==> src/rtl/hdr_frame_counter.sv <==
// Frame counter: latches a command descriptor, derives its frame total, counts frame ticks down to done.
// Latency: start -> LOAD next cycle -> COUNT (frames valid) two cycles after start; tick -> outputs next cycle.
// Backpressure: i_fcnt_en low freezes the count; abort returns to IDLE and drops the command silently.
module hdr_frame_counter #(
    parameter int unsigned DATA_LEN_W      = 16,
    parameter int unsigned BYTES_PER_FRAME = 2,
    parameter int unsigned BITCNT_W        = 6,
    parameter int unsigned FRAME_LAST_BIT  = 19,
    parameter int unsigned CCC_OVH_BCAST   = 1,
    parameter int unsigned CCC_OVH_DIRECT  = 2,
    localparam int unsigned FRM_CNT_W      = DATA_LEN_W + 1
) (
    input  logic                  i_sys_clk,
    input  logic                  i_rst_n,
    input  logic                  i_fcnt_start,
    input  logic                  i_fcnt_en,
    input  logic                  i_fcnt_abort,
    input  logic                  i_regf_CMD_ATTR,
    input  logic [DATA_LEN_W-1:0] i_regf_DATA_LEN,
    input  logic [2:0]            i_regf_DTT,
    input  logic                  i_ccc_en,
    input  logic                  Direct_Broadcast_n,
    input  logic [BITCNT_W-1:0]   i_cnt_bit_count,
    input  logic                  i_scl_neg_edge,
    output logic                  o_fcnt_busy,
    output logic [FRM_CNT_W-1:0]  o_frames_left,
    output logic                  o_cccnt_last_frame,
    output logic                  o_frame_done,
    output logic                  o_cmd_done,
    output logic                  o_dtt_err
);

    // Ceil division by the frame width is a shift plus "any dropped bit set".
    localparam int unsigned SH = (BYTES_PER_FRAME == 4) ? 2 : ((BYTES_PER_FRAME == 2) ? 1 : 0);
    localparam logic [DATA_LEN_W-1:0] LEN_MASK = DATA_LEN_W'(BYTES_PER_FRAME - 1);
    localparam logic [2:0]            DTT_MASK = 3'(BYTES_PER_FRAME - 1);

    typedef enum logic [1:0] {S_IDLE, S_LOAD, S_COUNT, S_DONE} state_t;

    state_t                 state;
    logic                   attr_q;
    logic                   ccc_q;
    logic                   direct_q;
    logic [DATA_LEN_W-1:0]  len_q;
    logic [2:0]             dtt_q;

    logic                   dtt_over;
    logic [2:0]             dtt_clamp;
    logic [FRM_CNT_W-1:0]   pay_reg;
    logic [FRM_CNT_W-1:0]   pay_imm;
    logic [FRM_CNT_W-1:0]   ovh;
    logic [FRM_CNT_W-1:0]   total;
    logic                   tick;

    always_comb begin
        dtt_over  = (dtt_q > 3'd4);
        dtt_clamp = dtt_over ? 3'd4 : dtt_q;
        pay_reg   = FRM_CNT_W'(len_q >> SH) + FRM_CNT_W'(|(len_q & LEN_MASK));
        pay_imm   = FRM_CNT_W'(dtt_clamp >> SH) + FRM_CNT_W'(|(dtt_clamp & DTT_MASK));
        ovh       = '0;
        if (ccc_q) begin
            ovh = direct_q ? FRM_CNT_W'(CCC_OVH_DIRECT) : FRM_CNT_W'(CCC_OVH_BCAST);
        end
        total = (attr_q ? pay_imm : pay_reg) + ovh;
        tick  = i_fcnt_en & i_scl_neg_edge & (i_cnt_bit_count == BITCNT_W'(FRAME_LAST_BIT));
    end

    always_ff @(posedge i_sys_clk or negedge i_rst_n) begin
        if (!i_rst_n) begin
            state              <= S_IDLE;
            attr_q             <= 1'b0;
            ccc_q              <= 1'b0;
            direct_q           <= 1'b0;
            len_q              <= '0;
            dtt_q              <= '0;
            o_fcnt_busy        <= 1'b0;
            o_frames_left      <= '0;
            o_cccnt_last_frame <= 1'b0;
            o_frame_done       <= 1'b0;
            o_cmd_done         <= 1'b0;
            o_dtt_err          <= 1'b0;
        end else begin
            o_frame_done <= 1'b0;
            o_cmd_done   <= 1'b0;
            if (i_fcnt_abort) begin
                state              <= S_IDLE;
                o_fcnt_busy        <= 1'b0;
                o_frames_left      <= '0;
                o_cccnt_last_frame <= 1'b0;
            end else begin
                case (state)
                    S_IDLE: begin
                        if (i_fcnt_start) begin
                            attr_q      <= i_regf_CMD_ATTR;
                            len_q       <= i_regf_DATA_LEN;
                            dtt_q       <= i_regf_DTT;
                            ccc_q       <= i_ccc_en;
                            direct_q    <= Direct_Broadcast_n;
                            o_dtt_err   <= 1'b0;
                            o_fcnt_busy <= 1'b1;
                            state       <= S_LOAD;
                        end
                    end
                    S_LOAD: begin
                        o_dtt_err <= attr_q & dtt_over;
                        if (total == '0) begin
                            state              <= S_DONE;
                            o_fcnt_busy        <= 1'b0;
                            o_cmd_done         <= 1'b1;
                            o_frames_left      <= '0;
                            o_cccnt_last_frame <= 1'b0;
                        end else begin
                            state              <= S_COUNT;
                            o_frames_left      <= total;
                            o_cccnt_last_frame <= (total == FRM_CNT_W'(1));
                        end
                    end
                    S_COUNT: begin
                        if (tick) begin
                            o_frame_done  <= 1'b1;
                            o_frames_left <= o_frames_left - FRM_CNT_W'(1);
                            if (o_frames_left == FRM_CNT_W'(1)) begin
                                state              <= S_DONE;
                                o_fcnt_busy        <= 1'b0;
                                o_cmd_done         <= 1'b1;
                                o_cccnt_last_frame <= 1'b0;
                            end else begin
                                o_cccnt_last_frame <= (o_frames_left == FRM_CNT_W'(2));
                            end
                        end
                    end
                    S_DONE: begin
                        state         <= S_IDLE;
                        o_frames_left <= '0;
                    end
                    default: begin
                        state <= S_IDLE;
                    end
                endcase
            end
        end
    end

endmodule

==> config.mk <==
export PLATFORM = ihp-sg13g2
export DESIGN_NAME = hdr_frame_counter
export DESIGN_NICKNAME = d
export VERILOG_FILES = /design/src/rtl/hdr_frame_counter.sv
export SDC_FILE = /design/constraint.sdc
export NUM_CORES = 1
export LEC_CHECK = 0
export BUFFER_PORTS_ARGS = -buffer_cell sg13g2_buf_4
export CAP_MARGIN = 20
export CORE_MARGIN = 24
export CORE_UTILIZATION = 62
export CTS_CLUSTER_SIZE = 8
export DETAILED_ROUTE_END_ITERATION = 10
export PLACE_DENSITY = 0.88
export RECOVER_POWER = 50
export SLEW_MARGIN = 20
export SYNTH_ARGS = -nofsm -noshare
export SYNTH_HDL_FRONTEND = slang
export SYNTH_SLANG_ARGS = --single-unit
==> constraint.sdc <==
create_clock -name i_sys_clk -period 3.75 [get_ports i_sys_clk]
set_input_delay 0 -clock i_sys_clk [delete_from_list [all_inputs] [get_ports i_sys_clk]]
set_output_delay 0 -clock i_sys_clk [all_outputs]
set_load 0.02 [all_outputs]
## Word-level counts from Yosys, hierarchy flattened

Index checks and enable logic that the tools add are counted.

| storage, ports and cells | value |
|---|---|
| register bits | 46 |
| input port bits | 34 |
| output and inout bits | 22 |
| logic and storage cells | 80 |

| operators by class | value |
|---|---|
| add/sub/neg operators | 4 |
| order comparisons | 1 |
| equality and inequality tests | 12 |
| muxes and demuxes | 35 |
| bitwise operators | 4 |
| reductions and logical operators | 12 |

Operators with widths:

| kind | number |
|---|---|
| 2-to-1 mux 17 bit | 4 |
| case mux 17 bit (3 select lines) | 1 |
| equality test 17 x 1 -> 1 bit, second input constant | 2 |
| 2-to-1 mux 1 bit | 18 |
| adder 16 x 17 -> 17 bit | 1 |
| equality test 17 x 2 -> 1 bit, second input constant | 1 |
| logical NOT 17 bit | 1 |
| subtractor 17 x 1 -> 17 bit, second input constant | 1 |
| adder 15 x 1 -> 16 bit | 1 |
| 2-to-1 mux 16 bit | 1 |
| != test 3 bit, second input constant | 4 |
| 2-to-1 mux 2 bit | 5 |
| AND reduction 3 bit | 3 |
| case mux 2 bit (4 select lines) | 1 |
| nonzero test 4 bit | 2 |
| equality test 6 x 5 -> 1 bit, second input constant | 1 |
| case mux 1 bit (2 select lines) | 3 |
| AND reduction 5 bit | 1 |
| equality test 2 bit, second input constant | 2 |
| AND reduction 2 bit | 2 |
| adder 2 x 1 -> 3 bit | 1 |
| bitwise AND 1 bit | 3 |
| > comparator 3 bit, second input constant | 1 |
| 2-to-1 mux 3 bit | 1 |
| other kinds (7) | 7 |

## Depth between registers and ports, before layout

Gate-level depths: netlist (run 1).

| logic depth | value |
|---|---|
| depth in word-level cells | 9 |
| depth in mapped cells | 10 |
| depth with buffers taken out | 8 |

## Worst setup path after synthesis (run 1)

Ideal clock, no wire load.

| timing path | value |
|---|---|
| path kind | reg2reg |
| start point | reg len_q[5] |
| end point | reg o_cccnt_last_frame |
| arrival time | 1.397 ns |
| required time | 3.612 ns |
| slack | 2.215 ns |
| cell stages (with the launch flop) | 10 |
| buffers on the path | 1 |
| cell sequence | dfrbpq_1 -> nand3_1 -> buf_1 -> nor4_1 -> mux2_2 -> a221oi_1 -> a21oi_1 -> nor4_2 -> nand3_1 -> a221oi_1 |

| between the ends | value |
|---|---|
| longest elaborated chain between the ends | 7 |
| elaborated cells between the ends (all ways) | 8 |

RTL lines:

| element | RTL line | text |
|---|---|---|
| start, declared | 44 | `logic [DATA_LEN_W-1:0] len_q;` |
| start signal, assigned | 95 | `len_q <= i_regf_DATA_LEN;` |
| adder 15 x 1 -> 16 bit * | 58 | `pay_reg = FRM_CNT_W'(len_q >> SH) + FRM_CNT_W'(\|(len_q & LEN_MASK));` |
| 2-to-1 mux 16 bit * | 64 | `total = (attr_q ? pay_imm : pay_reg) + ovh;` |
| adder 16 x 17 -> 17 bit * | 64 |  |
| equality test 17 x 1 -> 1 bit / logical NOT 17 bit (equally long branches) | 115, 106 |  |
| 2-to-1 mux 1 bit * | 106 | `if (total == '0) begin` |
| case mux 1 bit (2 select lines) * | 91 | `case (state)` |
| 2-to-1 mux 1 bit * | 85 | `if (i_fcnt_abort) begin` |
| end signal, assigned | 115 | `o_cccnt_last_frame <= (total == FRM_CNT_W'(1));` |
| end signal, assigned | 128 | `o_cccnt_last_frame <= (o_frames_left == FRM_CNT_W'(2));` |
| end, declared | 27 | `output logic o_cccnt_last_frame,` |

Mark *: on every way between the ends. The rest lies on a longest branch, timed or not.
A chain may end at the register's enable or synchronous reset.

## Worst setup path after layout (run 1)

| timing path | value |
|---|---|
| start point | reg len_q[1] |
| end point | reg o_cccnt_last_frame |

Same word-level chain as after synthesis.

==> flow_summary.json, run 1 <==
{
  "status": "finished, final reports clean",
  "fin_skew_ns": 0.00507,
  "io_pins": 56,
  "synth_fp_nets": 398,
  "max_freq_ghz": 0.502,
  "num_vias": 3022,
  "synth_comb_area_leader": "simple AND/OR/NAND/NOR gates",
  "nFillCells": 378,
  "dieArea_sq_mm": 0.0204,
  "max-slew-margin-rel_pct": 81.6,
  "path_max_fanout": 8,
  "port_buffers": 55,
  "drive_gt1_share_pct": 10.9,
  "fp.dieW_um": 143,
  "startpoint_type": "flip-flop",
  "instances_no_fill": 459,
  "fin_ws_ns": 1.76,
  "postSynthCellCount": 364,
  "n_antenna_cell": 0,
  "die_h_um": 143,
  "leakage_nw": 164,
  "final_common_cell": "o21ai_1",
  "first_pass_iters": 4,
  "synthSimpleGateAreaFrac_pct": 22.8,
  "post-route-min-period_ns": 1.99,
  "power_mw": 1.69,
  "syn-cell-area_sq_mm": 0.00557,
  "grt_overflow": 0,
  "synth-seq-cells": 46,
  "coreArea_sq_mm": 0.00858,
  "clock_tree.root_cell": "buf_4",
  "antenna_found_initial": 0,
  "synth_compound_area_share_pct": 17.4,
  "grt_usage_pct": 8.43,
  "clk_pin_slew_ns": 0.05,
  "start_util_pct": 65.0,
  "finalSetupViolCount": 0,
  "clock-sinks": 46,
  "syn2layout_area_growth_pct": 19.7,
  "ir_drop_mv": 2.51,
  "num_rows": 24,
  "setup-tns-final_ns": 0,
  "dp_slack_ns": 1.81,
  "drc": 0,
  "synth-xor-area-share_pct": 5.47,
  "rsz0062_at_grt": "false",
  "drv_fanout": 0,
  "cap_violations": 0,
  "grt_pass1_wl_mm": 19.4,
  "dp_hpwl_mm": 9.39,
  "drtIter0Drc": 337,
  "hold_viol": 0,
  "hold_class": "in2reg",
  "synth_mux_area_share_pct": 7.56,
  "fin_crit_sh_pct": 53.1,
  "power_density_mw_per_mm2": 253,
  "grt_pass1_vias": 3006,
  "cp.required_ns": 3.84,
  "dp_cells": 423,
  "post-cts-setup-buffers": 0,
  "synth-warning-count": 1,
  "taps": 0,
  "totalWireLength_mm": 12.0,
  "cts_buffer_depth": 2,
  "final_cell_mix": "o21ai_1, buf_1, dfrbpq_1",
  "end_kind": "flip-flop",
  "cts_tree": "built",
  "fin_nets": 493,
  "htreeDepth": 3,
  "avgViaCountPerCell": 6.58,
  "synth_cell_type_count": 33,
  "worst-setup-path-type": "reg2reg",
  "clock_latency_ns": 0.24,
  "grt_max_degree": 9,
  "arrival_ns": 2.09,
  "drv_slew": 0,
  "ys_seq_area_share_pct": 40.4,
  "avgSynthCellArea_sq_um": 15.3,
  "final_antenna_net_count": 0,
  "avgRoutedWirePerCell_um": 26.1,
  "tightestPinTransition_ns": 0.462,
  "globalplace.congestion": 0.482,
  "cts_buffers": 9
}
sequential cells by signal, summed over array words and instances, names as in the netlist:
name and flops:
o_frames_left 17, len_q 16, dtt_q 3, state 2, attr_q 1, ccc_q 1
direct_q 1, o_cccnt_last_frame 1, o_cmd_done 1, o_dtt_err 1, o_fcnt_busy 1, o_frame_done 1
worst max-delay path, stage by stage (launching register included):
cell,delay [ns]
dfrbpq_1,0.27
nand3_1,0.34
buf_1,0.22
o21ai_1,0.13
a21oi_2,0.12
nor4_1,0.14
a22oi_1,0.13
nor4_2,0.21
nand3_1,0.13
a221oi_1,0.17
area by class of cell:
class | instances | area, sq um | share of cell area (%)
inverter | 18 | 98.0 | 1.47
sequential | 46 | 2250 | 33.8
multi-input combinational | 280 | 2960 | 44.4
clock buffer | 9 | 131 | 1.96
timing repair buffer | 104 | 1210 | 18.2
clock inverter | 2 | 10.9 | 0.163
per-layer routing:
metal / GRT usage (%) / up-vias / wire length, um
Metal4: 0.184 / 2 / 618
Metal1: - / 1525 / -
Metal2: 22.7 / 1385 / 6420
Metal3: 12.1 / 110 / 4940
Metal5: 0 / - / 6
what timing repair did:
action / 4_1_cts / 5_1_grt
hold buffers: 24 / 1
gates resized for setup: 0 / 0
endpoints found under the hold margin: 29 / 1
synthesized netlist by cell type:
cell type / n / share of area (%)
o21ai_1: 48 / 7.8
dfrbpq_1: 46 / 40
nand2_1: 27 / 3.5
nor2_1: 26 / 3.4
a21oi_1: 25 / 4.1
mux2_1: 21 / 6.8
inv_1: 18 / 1.8
nand3_1: 15 / 2.4
a22oi_1: 13 / 2.5
nor3_1: 11 / 1.8
xnor2_1: 11 / 2.9
nand2b_1: 10 / 1.6
nor2b_1: 10 / 1.6
xor2_1: 10 / 2.6
buf_1: 9 / 1.2
nand4_1: 9 / 1.8
nor4_1: 8 / 1.6
buf_4: 6 / 1.6
a21o_1: 5 / 1.1
a221oi_1: 5 / 1.3
buf_8: 4 / 1.7
nand3b_1: 4 / 0.91
or2_1: 4 / 0.65
and2_1: 3 / 0.49
and3_1: 3 / 0.68
a21oi_2: 2 / 0.52
mux2_2: 2 / 0.72
nor3_2: 2 / 0.59
nor4_2: 2 / 0.78
or3_1: 2 / 0.46
and4_1: 1 / 0.26
buf_2: 1 / 0.16
or3_2: 1 / 0.26
worst paths after layout:
path	end	startpoint	slack (ns)	cells past startpoint
setup / recovery	o_cccnt_last_frame$_DFFE_PN0P_	len_q[1]$_DFFE_PN0P_	1.76	9
hold / removal	o_frame_done$_DFF_PN0_	i_cnt_bit_count[2]	0.07	4
setup reg to reg	o_cccnt_last_frame$_DFFE_PN0P_	len_q[1]$_DFFE_PN0P_	1.76	9
hold reg to reg	o_dtt_err$_DFFE_PN0P_	o_dtt_err$_DFFE_PN0P_	0.31	2
max in group asynchronous	len_q[13]$_DFFE_PN0P_	i_rst_n	2.76	4
min in group asynchronous	o_frames_left[5]$_DFFE_PN0P_	i_rst_n	0.44	2
cells by family after synthesis:
group                     Yosys count
buffers and inverters              38
muxes                              23
AOI/OAI and AO/OA                  98
DFF                                46
xor gates and xnor gates           21
and+or+nand+nor                   138
through the flow:
step           hold WS (ns)  cell area, sq um  util [%]
3_3_place_gp          0.156              6290      73.3
4_1_cts              0.0171              6820      79.5
6_report             0.0682              6670      77.8
2_1_floorplan        0.0970              5570         -
5_1_grt              0.0713              6670      77.8
3_5_place_dp          0.154              6290      73.3
where the power goes:
group / switching [mW] / internal [mW] / total [mW]
combinational: 0.336 / 0.250 / 0.586
sequential: 0.0954 / 0.806 / 0.902
clock: 0.109 / 0.0898 / 0.198
No activity file was read; power rests on OpenSTA's default activity.
==> run 2, diff against run 1 <==
--- a/config.mk
+++ b/config.mk
@@ -8,10 +8,10 @@
 export BUFFER_PORTS_ARGS = -buffer_cell sg13g2_buf_4
 export CAP_MARGIN = 20
 export CORE_MARGIN = 24
-export CORE_UTILIZATION = 62
+export CORE_UTILIZATION = 52
 export CTS_CLUSTER_SIZE = 8
 export DETAILED_ROUTE_END_ITERATION = 10
-export PLACE_DENSITY = 0.88
+export PLACE_DENSITY = 0.78
 export RECOVER_POWER = 50
 export SLEW_MARGIN = 20
 export SYNTH_ARGS = -nofsm -noshare
==> constraint.sdc (replaced) <==
create_clock -name i_sys_clk -period 1.7 [get_ports i_sys_clk]
set_input_delay 0 -clock i_sys_clk [delete_from_list [all_inputs] [get_ports i_sys_clk]]
set_output_delay 0 -clock i_sys_clk [all_outputs]
set_load 0.02 [all_outputs]
==> run 2 against run 1 <==
Non-clock buffer count up 31. Sequential power up 120%. Utilization down 9.1 points. Register-to-register slack worse by 1.7 ns. Maximum frequency up 20%. Largest cell class unchanged. Highest routed layer is now Metal4. Total power up 130%.
==> flow_summary.json, run 2 (synthesis gave the netlist of run 1 again) <==
{
  "avgRoutedWirePerCell_um": 25.1,
  "final_cell_mix": "buf_1, o21ai_1, buf_4",
  "cts_tree": "built",
  "globalplace.congestion": 0.527,
  "worst-setup-path-type": "reg2reg",
  "clock-sinks": 46,
  "dp_hpwl_mm": 9.69,
  "final_common_cell": "buf_1",
  "drtIter0Drc": 276,
  "avgViaCountPerCell": 6.35,
  "nFillCells": 504,
  "fp.dieW_um": 152,
  "coreArea_sq_mm": 0.0101,
  "grt_pass1_wl_mm": 19.5,
  "hold_class": "in2reg",
  "status": "finished, final reports clean",
  "power_density_mw_per_mm2": 551,
  "fin_crit_sh_pct": 97.2,
  "fin_nets": 524,
  "placed_cell_area_sq_mm": 0.00647,
  "power_mw": 3.84,
  "hold_slack_ns": 0.0730,
  "wl_metal2_mm": 6.29,
  "taps": 0,
  "grt_overflow": 0,
  "tightestPinTransition_ns": 0.336,
  "io_pins": 56,
  "top_regs": "o_frames_left: 17 flops, len_q: 16 flops, dtt_q: 3 flops",
  "drv_fanout": 0,
  "regMostFlops": "o_frames_left",
  "start_util_pct": 54.9,
  "cap_violations": 0,
  "wl_metal3_mm": 5.42,
  "drc": 0,
  "drive_gt1_share_pct": 14.1,
  "num_vias": 3110,
  "max_freq_ghz": 0.605,
  "n_antenna_cell": 0,
  "end_kind": "flip-flop",
  "finalSetupViolCount": 0,
  "antenna_found_initial": 0,
  "routed.top_layer": "Metal4",
  "syn2layout_area_growth_pct": 25.0,
  "hold_viol": 0,
  "grt_usage_pct": 7.21,
  "fin_skew_ns": 0.00377,
  "setup-tns-final_ns": 0,
  "clock_latency_ns": 0.23,
  "post-route-min-period_ns": 1.65,
  "arrival_ns": 1.74,
  "startpoint_type": "flip-flop",
  "largest_reg_flops": 17,
  "first_pass_iters": 4,
  "grt_max_degree": 9,
  "leakage_nw": 241,
  "htreeDepth": 3,
  "dieArea_sq_mm": 0.0230,
  "totalWireLength_mm": 12.3,
  "cts_buffers": 9,
  "grt_pass1_vias": 3082,
  "wl_metal4_um": 603,
  "cts_buffer_depth": 2,
  "clock_tree.root_cell": "buf_4",
  "ir_drop_mv": 8.15,
  "path_max_fanout": 4,
  "cp.required_ns": 1.79,
  "die_h_um": 152,
  "clk_pin_slew_ns": 0.04,
  "max-slew-margin-rel_pct": 86.6,
  "drv_slew": 0,
  "fin_area_sq_mm": 0.00696,
  "final_antenna_net_count": 0,
  "num_rows": 26,
  "port_buffers": 55
}
==> run 2: cell types whose count changed in the layout (fill, tap and decap cells not counted), sizes merged <==
cell / change
buf: +32
dlygate4sd3: -1
==> run 2: layout make-up <==
class | instances | area, sq um | share of cell area [%]
Multi-Input combinational cell | 280 | 3000 | 43.1
Sequential cell | 46 | 2260 | 32.5
Timing Repair Buffer | 135 | 1460 | 20.9
Clock buffer | 9 | 131 | 1.88
Inverter | 18 | 98.0 | 1.41
Clock inverter | 2 | 10.9 | 0.156
==> run 2: critical path, cell delays in order, from the launching register on <==
cell,delay [ns]
dfrbpq_1,0.21
nand4_1,0.23
buf_1,0.13
nor3_2,0.07
nand4_1,0.18
a21oi_1,0.10
a21oi_1,0.11
nor4_2,0.20
nand3_1,0.12
a221oi_1,0.16
==> run 2: report_power, final <==
group          switching, mW  total [mW]  internal, mW
clock                  0.223       0.421         0.198
sequential             0.164        1.95          1.78
combinational          0.824        1.47         0.645
total                   1.21        3.84          2.63
==> run 2: final timing paths <==
path                                  startpoint                        endpoint  slack, ns  cells after the start
setup / recovery            len_q[3]$_DFFE_PN0P_  o_cccnt_last_frame$_DFFE_PN0P_       0.05                      9
hold / removal                      i_fcnt_abort            state[1]$_DFFE_PN0P_       0.07                      3
setup reg to reg            len_q[3]$_DFFE_PN0P_  o_cccnt_last_frame$_DFFE_PN0P_       0.05                      9
hold reg to reg            o_dtt_err$_DFFE_PN0P_           o_dtt_err$_DFFE_PN0P_       0.31                      2
max in group asynchronous                i_rst_n   o_frames_left[10]$_DFFE_PN0P_       0.78                      4
min in group asynchronous                i_rst_n            len_q[1]$_DFFE_PN0P_       0.44                      2
==> run 2: stage by stage <==
step	std cells	util, %	setup slack, ns
after detailed placement	447	63.8	0.0190
after CTS	482	69.1	0.0162
final	490	68.7	0.0475
after floorplan	364	-	0.165
after global placement	447	63.8	0.105
after global routing	490	68.7	-0.0442
==> run 2: what timing repair did <==
action                     CTS  global route
gates resized for setup      1            18
setup buffers                0             8
hold endpoints to repair    26             0
pin swaps                    0            10
setup endpoints to repair    1             6
hold buffers                24             0
==> run 2: metal layers <==
metal	GRT usage [%]	up-vias
Metal2	18.2	1419
Metal4	0.116	0
Metal5	0	-
Metal3	11.3	108
Metal1	-	1583
==> run 3, diff against run 2 <==
--- a/config.mk
+++ b/config.mk
@@ -11,8 +11,10 @@
 export CORE_UTILIZATION = 52
 export CTS_CLUSTER_SIZE = 8
 export DETAILED_ROUTE_END_ITERATION = 10
+export HOLD_SLACK_MARGIN = 0.06
 export PLACE_DENSITY = 0.78
 export RECOVER_POWER = 50
+export REMOVE_ABC_BUFFERS = 1
 export SLEW_MARGIN = 20
 export SYNTH_ARGS = -nofsm -noshare
 export SYNTH_HDL_FRONTEND = slang
==> run 3 against run 2 <==
Non-clock buffer count is 7 higher. Hold slack better by 0.062 ns. Clock power is 5% higher. Clock-buffer cell count stayed put. Flip-flop and latch count stayed put. Largest power group unchanged. Largest cell class unchanged. Sequential power hardly changed. Combinational power is 4% higher. Cell count is 1.4% higher. Utilization is 1.4 points higher.
==> flow_summary.json, run 3 (synthesis gave the netlist of run 1 again) <==
{
  "num_rows": 26,
  "fin_crit_sh_pct": 98.4,
  "status": "finished, final reports clean",
  "power_density_mw_per_mm2": 552,
  "dieArea_sq_mm": 0.0230,
  "grt_overflow": 0,
  "max_freq_ghz": 0.598,
  "fin_skew_ns": 0.00751,
  "clock_tree.root_cell": "buf_4",
  "drive_gt1_share_pct": 16.1,
  "avgRoutedWirePerCell_um": 25.9,
  "totalWireLength_mm": 12.9,
  "end_kind": "flip-flop",
  "largest_reg_flops": 17,
  "dp_slack_ns": 0.00973,
  "critPathTopFamily": "simple AND/OR/NAND/NOR gates",
  "drv_fanout": 0,
  "hold_viol": 0,
  "hold_class": "in2reg",
  "num_vias": 3197,
  "clock_latency_ns": 0.23,
  "cts_buffers": 9,
  "coreArea_sq_mm": 0.0101,
  "fin_ws_ns": 0.0280,
  "fp.dieW_um": 152,
  "antenna_found_initial": 0,
  "post-route-min-period_ns": 1.67,
  "die_h_um": 152,
  "max-slew-margin-rel_pct": 87.4,
  "top_regs": "o_frames_left: 17 flops, len_q: 16 flops, dtt_q: 3 flops",
  "rr_worst_depth": 10,
  "clk_pin_slew_ns": 0.05,
  "finalSetupViolCount": 0,
  "htreeDepth": 3,
  "max_stage_delay_ns": 0.22,
  "grt_pass1_wl_mm": 20.0,
  "cap_violations": 0,
  "setup-tns-final_ns": 0,
  "arrival_ns": 1.78,
  "r2r_end": "o_cmd_done$_DFF_PN0_",
  "final_cell_mix": "buf_1, buf_4, o21ai_1",
  "dp_hpwl_mm": 9.77,
  "globalplace.congestion": 0.505,
  "syn2layout_area_growth_pct": 27.5,
  "fin_nets": 531,
  "final_antenna_net_count": 0,
  "n_antenna_cell": 0,
  "grt_max_degree": 9,
  "drc": 0,
  "drtIter0Drc": 270,
  "path_max_fanout": 4,
  "r2r_setup_slack_ns": 0.03,
  "start_util_pct": 54.9,
  "regMostFlops": "o_frames_left",
  "path_cells": "nand3_1 -> buf_1 -> nor4_2 -> mux2_2 -> a221oi_1 -> a21oi_1 -> nor4_2 -> buf_1 -> nand4_1 -> a21oi_1",
  "port_buffers": 55,
  "grt_usage_pct": 7.37,
  "worst-setup-path-type": "reg2reg",
  "leakage_nw": 235,
  "hold_end": "o_frame_done$_DFF_PN0_",
  "slowest_stage": "mux2_2",
  "tightestPinTransition_ns": 0.315,
  "final_common_cell": "buf_1",
  "cts_buffer_depth": 2,
  "io_pins": 56,
  "grt_pass1_vias": 3124,
  "rsz0062_at_grt": "true",
  "first_pass_iters": 4,
  "drv_slew": 0,
  "ir_drop_mv": 6.77,
  "avgViaCountPerCell": 6.43,
  "min_path_cells": 5,
  "nFillCells": 499,
  "cp.required_ns": 1.81,
  "clock-sinks": 46,
  "timing.rr.start": "len_q[8]$_DFFE_PN0P_",
  "cts_tree": "built",
  "startpoint_type": "flip-flop",
  "taps": 0,
  "crit_buf_inv": 2,
  "hp-start": "i_cnt_bit_count[2]"
}
## run 3: per-layer routing
| layer | wire, um | part of all wire (%) | track usage [%] | vias up |
|---|---|---|---|---|
| Metal1 | - | - | - | 1600 |
| Metal5 | 23 | 0.18 | 0 | - |
| Metal4 | 861 | 6.7 | 0.213 | 4 |
| Metal2 | 6540 | 51 | 18.9 | 1455 |
| Metal3 | 5470 | 42 | 11.2 | 138 |
## run 3: tightest hold or removal path, delay by kind of cell
kind / cells / cell delay [ns]
and+or+nand+nor: 2 / 0.12
buffers and inverters: 3 / 0.21
## run 3: area by class of cell
cell class,count,area [sq um],share of cell area (%)
Clock buffer,9,131,1.84
Inverter,18,98.0,1.38
Timing Repair Buffer,142,1600,22.5
Clock inverter,2,10.9,0.153
Sequential cell,46,2260,31.8
Multi-Input combinational cell,280,3000,42.3
## run 3: metrics by stage
stage	hold slack (ns)	instance area [sq um]	util, %	std cells	power (mW)
final	0.135	7100	70.0	497	3.92
after global placement	0.155	6460	63.7	447	3.33
after CTS	0.119	7000	69.0	482	3.85
after detailed placement	0.156	6460	63.7	447	3.37
after floorplan	0.0527	5320	-	344	2.84
after global routing	0.136	7100	70.0	497	4.14
## run 3: power by group
group	switching [mW]	internal, mW
logic	0.850	0.682
clock network	0.241	0.198
registers	0.164	1.78
total	1.26	2.66
## run 3: timing repair
| item | CTS | global route |
|---|---|---|
| endpoints found under the setup margin | 1 | 5 |
| hold buffers | 24 | 0 |
| pin swaps | 1 | 13 |
| setup buffers | 0 | 15 |
| endpoints found under the hold margin | 26 | 0 |
| gates resized for setup | 1 | 16 |
## run 3: worst max-delay path by stage
| stage | startpoint | end | slack, ns | depth (start not counted) |
|---|---|---|---|---|
| floorplan | len_q[2]$_DFFE_PN0P_ | o_cccnt_last_frame$_DFFE_PN0P_ | -0.08 | 8 |
| global placement | len_q[8]$_DFFE_PN0P_ | o_cccnt_last_frame$_DFFE_PN0P_ | 0.1 | 9 |
| detailed placement | len_q[1]$_DFFE_PN0P_ | o_cccnt_last_frame$_DFFE_PN0P_ | 0.01 | 9 |
| CTS | len_q[8]$_DFFE_PN0P_ | o_cccnt_last_frame$_DFFE_PN0P_ | 0.002 | 9 |
| global route | len_q[8]$_DFFE_PN0P_ | o_cmd_done$_DFF_PN0_ | -0.08 | 10 |
| finish | len_q[8]$_DFFE_PN0P_ | o_cmd_done$_DFF_PN0_ | 0.03 | 10 |
